$ cat config.mk
export PLATFORM = ihp-sg13g2
export DESIGN_NAME = load_unit
export DESIGN_NICKNAME = d
export VERILOG_FILES = /design/src/rtl/load_unit_pkg.sv /design/src/rtl/load_align.sv /design/src/rtl/load_unit.sv
export SDC_FILE = /design/constraint.sdc
export NUM_CORES = 1
export LEC_CHECK = 0
export BUFFER_PORTS_ARGS = -buffer_cell sg13g2_buf_2
export CORE_MARGIN = 20
export CORE_UTILIZATION = 46
export DETAILED_ROUTE_END_ITERATION = 8
export PLACE_DENSITY = 0.71
export SLEW_MARGIN = 20
export SYNTH_ARGS = -nofsm -noshare
export SYNTH_HDL_FRONTEND = slang
export SYNTH_HIERARCHICAL = 1
export SYNTH_SLANG_ARGS = --single-unit
$ cat constraint.sdc
create_clock -name clk -period 1.3 [get_ports clk]
set_input_delay 0.065 -clock clk [delete_from_list [all_inputs] [get_ports clk]]
set_output_delay 0.065 -clock clk [all_outputs]
set_load 0.03 [all_outputs]
$ cat src/rtl/load_unit_pkg.sv
// Load funct3 encodings and the decode helpers shared by load_unit and load_align.
package load_unit_pkg;

  localparam logic [2:0] LOAD_B  = 3'b000;
  localparam logic [2:0] LOAD_H  = 3'b001;
  localparam logic [2:0] LOAD_W  = 3'b010;
  localparam logic [2:0] LOAD_BU = 3'b100;
  localparam logic [2:0] LOAD_HU = 3'b101;

  function automatic logic is_legal(input logic [2:0] f3);
    return (f3 == LOAD_B) || (f3 == LOAD_H) || (f3 == LOAD_W) ||
           (f3 == LOAD_BU) || (f3 == LOAD_HU);
  endfunction

  // True when the access spills past the first word and needs a second read.
  function automatic logic is_misaligned(input logic [2:0] f3, input logic [1:0] off);
    return (((f3 == LOAD_H) || (f3 == LOAD_HU)) && (off == 2'd3)) ||
           ((f3 == LOAD_W) && (off != 2'd0));
  endfunction

endpackage

$ cat src/rtl/load_align.sv
// Combinational lane select plus sign/zero extension for loads; zero latency, no handshake.
// W1 only contributes for accesses that spill past W0.
module load_align
  import load_unit_pkg::*;
(
  input  logic [31:0] w0,
  input  logic [31:0] w1,
  input  logic [1:0]  off,
  input  logic [2:0]  funct3,
  output logic [31:0] data
);

  logic [31:0] sh;

  always_comb begin
    // Little-endian: shifting the {W1,W0} pair right by the byte offset puts the addressed lane at bit 0.
    sh   = 32'({w1, w0} >> {off, 3'b000});
    data = '0;
    case (funct3)
      LOAD_B:  data = {{24{sh[7]}}, sh[7:0]};
      LOAD_H:  data = {{16{sh[15]}}, sh[15:0]};
      LOAD_W:  data = sh;
      LOAD_BU: data = {24'd0, sh[7:0]};
      LOAD_HU: data = {16'd0, sh[15:0]};
      default: data = '0;
    endcase
  end

endmodule

$ cat src/rtl/load_unit.sv
// Multi-cycle load FSM in front of a sync-read word RAM; 3 cycles accept-to-rsp_valid (5 split), result held until rsp_ready.
// LOAD_SPLIT_EN enables two-read misaligned loads; otherwise misaligned loads return rsp_err.
module load_unit
  import load_unit_pkg::*;
#(
  parameter int ADDR_W  = 32,
  parameter int WORD_AW = 30
) (
  input  logic               clk,
  input  logic               rst_n,
  input  logic               req_valid,
  output logic               req_ready,
  input  logic [2:0]         req_funct3,
  input  logic [ADDR_W-1:0]  req_addr,
  output logic               rsp_valid,
  input  logic               rsp_ready,
  output logic [31:0]        rsp_data,
  output logic               rsp_err,
  output logic               mem_re,
  output logic [WORD_AW-1:0] mem_addr,
  input  logic [31:0]        mem_rdata
);

  typedef enum logic [2:0] {
    IDLE = 3'd0,
    RD0  = 3'd1,
    CAP0 = 3'd2,
    RD1  = 3'd3,
    CAP1 = 3'd4,
    RESP = 3'd5
  } state_e;

  state_e             state_q, state_d;
  logic               req_ready_q, req_ready_d;
  logic               rsp_valid_q, rsp_valid_d;
  logic [31:0]        rsp_data_q, rsp_data_d;
  logic               rsp_err_q, rsp_err_d;
  logic               mem_re_q, mem_re_d;
  logic [WORD_AW-1:0] mem_addr_q, mem_addr_d;
  logic [2:0]         f3_q, f3_d;
  logic [1:0]         off_q, off_d;
  logic               reject;
  logic [31:0]        align_w0;
  logic [31:0]        align_data;

`ifdef LOAD_SPLIT_EN
  logic [31:0] w0_q, w0_d;
  assign align_w0 = (state_q == CAP1) ? w0_q : mem_rdata;
  assign reject   = !is_legal(req_funct3);
`else
  assign align_w0 = mem_rdata;
  assign reject   = !is_legal(req_funct3) || is_misaligned(req_funct3, req_addr[1:0]);
`endif

  load_align u_align (
    .w0     (align_w0),
    .w1     (mem_rdata),
    .off    (off_q),
    .funct3 (f3_q),
    .data   (align_data)
  );

  always_comb begin
    state_d     = state_q;
    req_ready_d = req_ready_q;
    rsp_valid_d = rsp_valid_q;
    rsp_data_d  = rsp_data_q;
    rsp_err_d   = rsp_err_q;
    mem_re_d    = 1'b0;
    mem_addr_d  = mem_addr_q;
    f3_d        = f3_q;
    off_d       = off_q;
`ifdef LOAD_SPLIT_EN
    w0_d        = w0_q;
`endif
    case (state_q)
      IDLE: begin
        if (req_valid) begin
          f3_d        = req_funct3;
          off_d       = req_addr[1:0];
          req_ready_d = 1'b0;
          if (reject) begin
            state_d     = RESP;
            rsp_valid_d = 1'b1;
            rsp_err_d   = 1'b1;
            rsp_data_d  = '0;
          end else begin
            state_d    = RD0;
            mem_re_d   = 1'b1;
            mem_addr_d = req_addr[ADDR_W-1:2];
          end
        end
      end
      RD0: state_d = CAP0;
      CAP0: begin
`ifdef LOAD_SPLIT_EN
        if (is_misaligned(f3_q, off_q)) begin
          state_d    = RD1;
          w0_d       = mem_rdata;
          mem_re_d   = 1'b1;
          mem_addr_d = mem_addr_q + 1'b1;
        end else
`endif
        begin
          state_d     = RESP;
          rsp_valid_d = 1'b1;
          rsp_err_d   = 1'b0;
          rsp_data_d  = align_data;
        end
      end
`ifdef LOAD_SPLIT_EN
      RD1: state_d = CAP1;
      CAP1: begin
        state_d     = RESP;
        rsp_valid_d = 1'b1;
        rsp_err_d   = 1'b0;
        rsp_data_d  = align_data;
      end
`endif
      RESP: begin
        if (rsp_ready) begin
          state_d     = IDLE;
          rsp_valid_d = 1'b0;
          req_ready_d = 1'b1;
        end
      end
      default: begin
        state_d     = IDLE;
        rsp_valid_d = 1'b0;
        req_ready_d = 1'b1;
      end
    endcase
  end

  always_ff @(posedge clk or negedge rst_n) begin
    if (!rst_n) begin
      state_q     <= IDLE;
      req_ready_q <= 1'b1;
      rsp_valid_q <= 1'b0;
      rsp_data_q  <= '0;
      rsp_err_q   <= 1'b0;
      mem_re_q    <= 1'b0;
      mem_addr_q  <= '0;
      f3_q        <= '0;
      off_q       <= '0;
`ifdef LOAD_SPLIT_EN
      w0_q        <= '0;
`endif
    end else begin
      state_q     <= state_d;
      req_ready_q <= req_ready_d;
      rsp_valid_q <= rsp_valid_d;
      rsp_data_q  <= rsp_data_d;
      rsp_err_q   <= rsp_err_d;
      mem_re_q    <= mem_re_d;
      mem_addr_q  <= mem_addr_d;
      f3_q        <= f3_d;
      off_q       <= off_d;
`ifdef LOAD_SPLIT_EN
      w0_q        <= w0_d;
`endif
    end
  end

  assign req_ready = req_ready_q;
  assign rsp_valid = rsp_valid_q;
  assign rsp_data  = rsp_data_q;
  assign rsp_err   = rsp_err_q;
  assign mem_re    = mem_re_q;
  assign mem_addr  = mem_addr_q;

endmodule
# Word level (Yosys, flattened, before mapping)
# Index checks and enable logic that the tools add are counted.
[op_classes]
n_eq_ne = 15
n_shift = 1
n_mux = 19
n_bitwise = 3
n_reduce_logical = 22
[op_table]
columns = ["cell", "n"]
rows = [
  ["$pmux W32 S5", 1],
  ["$mux W32", 2],
  ["$pmux W32 S2", 1],
  ["$shr A64 B5 Y32", 1],
  ["$eq A3 B3 Y1 const B", 5],
  ["$pmux W3 S4", 1],
  ["$eq A3 B1 Y1 const B", 3],
  ["$eq A3 B2 Y1 const B", 3],
  ["$logic_not A3 Y1", 3],
  ["$mux W3", 3],
  ["$reduce_and A3 Y1", 3],
  ["$mux W1", 8],
  ["$logic_or A1 B1 Y1", 7],
  ["$ne A2 B2 Y1 const B", 3],
  ["$pmux W1 S4", 1],
  ["$reduce_and A2 Y1", 2],
  ["$reduce_and A4 Y1", 1],
  ["$reduce_bool A2 Y1", 2],
  ["$not A1 Y1", 3],
  ["$pmux W1 S3", 1],
  ["$eq A2 B2 Y1 const B", 1],
  ["$logic_and A1 B1 Y1", 2],
  ["$pmux W1 S2", 1],
  ["$reduce_or A2 Y1", 1],
  ["$logic_not A1 Y1", 1],
]
[totals]
reg_bits = 74
in_bits = 71

# Depth between registers and ports, before layout
[depth]
depth_word = 10
ltp_mapped = 7
depth_no_buf = 5

# By module
# The synthesis kept the hierarchy.
[by_module_without_submodules]
columns = ["mod", "n_inst", "cells_per_inst", "area_per_inst_um2", "seq_area_each_um2"]
rows = [
  ["load_unit", 1, 215, 5403.2, 3625.2],
  ["load_align", 1, 104, 2186.4, 0.0],
]

# Least setup slack after synthesis
# Ideal clock, no wire load.
[synth_path]
path_kind = "register to register"
from = "reg f3_q[0]"
to = "reg rsp_data_q[21] (netlist: rsp_data[21])"
setup_ps = 119
arrival_time_ps = 1008
slack_ps = 173
stages_incl_launch_ff = 8
path_buffers = 2
cell_sequence = "dfrbpq_1 buf_8 mux4_1 mux2_2 buf_8 a21o_1 and2_1 a21o_1"
[synth_via]
elab_chain_cells = 3
word_cells_on_any_way = 7
cone_classes = "4 x eq/ne; 2 x mux; 1 x reduce/logical"
[synth_lines]
columns = ["item", "line", "text"]
rows = [
  ["start, declared", "load_unit.sv:40", "logic [2:0] f3_q, f3_d;"],
  ["start signal, assigned", "load_unit.sv:144", "f3_q <= '0;"],
  ["start signal, assigned", "load_unit.sv:157", "f3_q <= f3_d;"],
  ["$eq A3 B3 Y1 (tied with other cells)", "load_align.sv:19", "case (funct3)"],
  ["$pmux W32 S5 (*)", "load_align.sv:19", ""],
  ["net align_data[21]", "load_unit.sv:44", "logic [31:0] align_data;"],
  ["$pmux W32 S2 (*)", "load_unit.sv:76", "case (state_q)"],
  ["end signal, assigned", "load_unit.sv:153", "rsp_data_q <= rsp_data_d;"],
  ["end, declared", "load_unit.sv:36", "logic [31:0] rsp_data_q, rsp_data_d;"],
]
# The timed path passes the listed nets; every way through them passes the cells marked *.
# A chain may end at the register's enable or synchronous reset.

# Worst setup path after layout
[layout_path]
from = "in req_addr[1]"
to = "reg mem_addr_q[7] (netlist: mem_addr[7])"
[layout_via]
elab_chain_cells = 6
word_cells_on_any_way = 8
cone_classes = "1 x eq/ne; 1 x bitwise; 6 x reduce/logical"
[layout_lines]
columns = ["item", "line", "text"]
rows = [
  ["start, declared", "load_unit.sv:14", "input logic [ADDR_W-1:0] req_addr,"],
  ["$eq A2 B2 Y1 or $reduce_bool A2 Y1 (tied branches)", "load_unit_pkg.sv:17, load_unit_pkg.sv:18", ""],
  ["$logic_and A1 B1 Y1 (on tied branches)", "load_unit_pkg.sv:17, load_unit_pkg.sv:18", ""],
  ["$logic_or A1 B1 Y1 (*)", "load_unit_pkg.sv:17", "return (((f3 == LOAD_H) || (f3 == LOAD_HU)) && (off == 2'd3)) ||"],
  ["$logic_or A1 B1 Y1 (*)", "load_unit.sv:52", "assign reject = !is_legal(req_funct3) || is_misaligned(req_funct3, req_addr[1:0]);"],
  ["$not A1 Y1 (no line) (*)", "n/a", ""],
  ["$reduce_and A3 Y1 (no line) (*)", "n/a", ""],
  ["end signal, assigned", "load_unit.sv:156", "mem_addr_q <= mem_addr_d;"],
  ["end, declared", "load_unit.sv:39", "logic [WORD_AW-1:0] mem_addr_q, mem_addr_d;"],
]
# Mark *: on every way between the ends. The rest lies on a longest branch, timed or not.

==> flow_metrics.py <==
metrics = {
    "routing": {
        "firstDrtPassIters": 4,
        "num_vias": 3357,
        "final_antenna_net_count": 0,
        "routed_wl_um": 16700,
        "wl_metal3_um": 6450,
        "drt-initial-drc-count": 130,
        "vias_per_cell": 6.15,
        "metal4_length_um": 217,
        "wl_per_cell_um": 30.6,
        "remaining_drc_errors": 0,
        "metal2_length_um": 10100,
    },
    "floorplan": {
        "rows": 33,
        "io_pins": 137,
        "die_w_um": 168,
        "die_area_sq_um": 28400,
        "core_sq_um": 16000,
        "num_tap_cells": 0,
        "die_h_um": 168,
        "initial_core_util_pct": 47.5,
    },
    "power": {
        "p_per_area_nw_per_um2": 1130,
        "vdd_drop_max_mv": 8.76,
        "power_uw": 11300,
        "p_leak_uw": 0.452,
    },
    "synth": {
        "yosysSeqAreaShare_pct": 47.8,
        "yosysWarningCount": 4,
        "syn_inst": 319,
        "synth_area_sq_um": 7590,
        "ys_seq_elements": 74,
        "avgSynthCellArea_sq_um": 23.8,
        "synth_fp_nets": 390,
        "synth_cell_types": 26,
    },
    "finish": {
        "layout-drive-gt1-share_pct": 33.2,
        "final_cell_mix": "buf_2, dfrbpq_1, a21o_1",
        "final_common_cell": "buf_2",
        "antenna_cells": 0,
        "area_delta_synth_final_pct": 32.2,
        "regArea_sq_um": 3630,
        "fillers": 792,
        "nets": 613,
        "multi_input_area_sq_um": 3580,
        "final_cell_count_no_fill": 546,
    },
    "cts": {
        "htree_num_levels": 4,
        "cts_root_buf": "buf_4",
        "clk_latency_ps": 330,
        "numCtsBuffers": 17,
        "clk_path_buf_depth": 2,
        "cts_tree": "built",
        "clk_pin_slew_ps": 30,
        "clock_sinks": 74,
        "post-cts-setup-buffers": 0,
    },
    "global_route": {
        "antenna_found_initial": 0,
        "grt_first_pass_wirelength_um": 25600,
        "grtUsageTotal_pct": 8.00,
        "overflow": 0,
        "first_global_vias": 3592,
        "grt_max_degree": 17,
    },
    "critical_path": {
        "critPathSlowestCell": "dlygate4sd3_1",
        "worst-path-buf-inv": 4,
        "crit_path_frequent_cell": "buf_2",
        "startpoint_type": "input port",
        "cp_cell_sequence": "dlygate4sd3_1 > buf_2 > or3_1 > a221oi_1 > nand2b_2 > buf_4 > buf_2 > mux2_1",
        "arrival_ps": 1460,
        "rrSetupSlack_ps": 90,
        "max_stage_delay_ps": 360,
        "end_kind": "register",
        "critPathMaxFanout": 8,
        "critPathRequiredTime_ps": 1510,
        "critPathKind": "input port to register",
        "critPathTopFamily": "buffers and inverters",
    },
    "timing": {
        "fin_ws_ps": 50.6,
        "max_freq_mhz": 800,
        "rsz0062_at_grt": "false",
        "post-route-period-util_pct": 96.1,
        "worst_slew_pin_slew_ps": 238,
        "fin_crit_ps": 1250,
        "skew_ps": 3.45,
        "setup-tns-final_ps": 0,
        "slew_headroom_pct": 90.5,
        "finalSetupViolations": 0,
        "drv_fanout": 1,
        "slew_violations": 0,
        "hold_viol_final": 0,
    },
    "outcome": {
        "violations": "fanout limit",
        "outcome": "finished with violations",
    },
    "flow_run": {
        "cap_violations": 0,
    },
    "place": {
        "hpwl_um": 13100,
        "port_buffers": 136,
        "pre_cts_slack_ps": 90.5,
        "placed_cells": 485,
        "place_congestion": 0.523,
    },
    "hold_path": {
        "hp-class": "input port to register",
    },
}
## flip-flops by register name (all words and copies together) (netlist names)
name	count
rsp_valid	1
mem_addr	30
mem_re	1
req_ready	1
f3_q	3
off_q	2
state_q	3
rsp_err	1
rsp_data	32
## worst paths after layout
kind                                  start      endpoint  depth (start not counted)
worst max-delay path            req_addr[1]   mem_addr[7]                          8
min in group asynchronous             rst_n  mem_addr[10]                          2
max in group asynchronous             rst_n  mem_addr[16]                          4
worst min register to register      rsp_err       rsp_err                          2
worst min-delay path              req_valid       rsp_err                          4
worst max register to register      f3_q[0]  rsp_data[18]                          6
## per-layer routing
metal | track usage [%] | up-vias | part of all wire (%)
Metal1 | - | 1740 | -
Metal2 | 22.5 | 1580 | 60
Metal3 | 10.9 | 37 | 39
Metal4 | 0 | 0 | 1.3
Metal5 | 0 | - | 0
## power breakdown
| part | internal [uW] | switching, uW |
|---|---|---|
| clock | 939 | 607 |
| combinational | 2670 | 2340 |
| sequential | 4380 | 358 |
| total | 7990 | 3310 |
## what timing repair did
action,4_1_cts,5_1_grt
endpoints found under the setup margin,0,1
hold endpoints to repair,38,0
gates resized for setup,0,0
hold buffers,38,0
## area by class of cell
cell class	instances	area share, %
inverters	5	0.271
multi-input cells	214	35.7
clock buffers	17	3.91
flip-flops and latches	74	36.1
clock inverters	6	0.326
repair buffers	230	23.7
## worst reg2reg max path, stage by stage (launching register included)
cell	delay (ps)
dfrbpq_1	230
mux4_1	250
mux2_2	180
buf_2	120
a21o_1	120
and2_1	80
a21o_1	110
## cells by family (layout without fill, tap and decap cells)
family | count (synthesis) | count (layout) | synth area share (%)
compound gates | 69 | 69 | 11.2
buf+inv | 31 | 258 | 5.07
flops | 74 | 74 | 47.8
mux | 71 | 71 | 26.0
simple gates | 74 | 74 | 9.97
## through the flow
step / hold slack, ps / util, % / cell area (sq um)
6_report: 52.3 / 62.7 / 10000
5_1_grt: 39.7 / 62.7 / 10000
4_1_cts: 35.5 / 62.7 / 10000
3_5_place_dp: 258 / 56.2 / 8980
3_3_place_gp: 257 / 56.2 / 8980
2_1_floorplan: 162 / - / 7590
## Yosys cell counts (all sizes together)
master | count | area [sq um]
nor2 | 4 | 39.9
a221oi | 1 | 14.5
or3 | 2 | 27.2
a21o | 58 | 737
a21oi | 4 | 41.7
dfrbpq | 74 | 3630
or4 | 1 | 14.5
nor3 | 2 | 18.1
and2 | 44 | 399
inv | 5 | 27.2
buf | 26 | 357
a22oi | 1 | 10.8
o21ai | 5 | 45.4
nand3b | 1 | 12.7
and3 | 17 | 216
mux4 | 34 | 1300
mux2 | 37 | 679
nand2 | 2 | 14.5
nand2b | 1 | 14.5
Note: power is estimated with default switching activity, not from simulation.
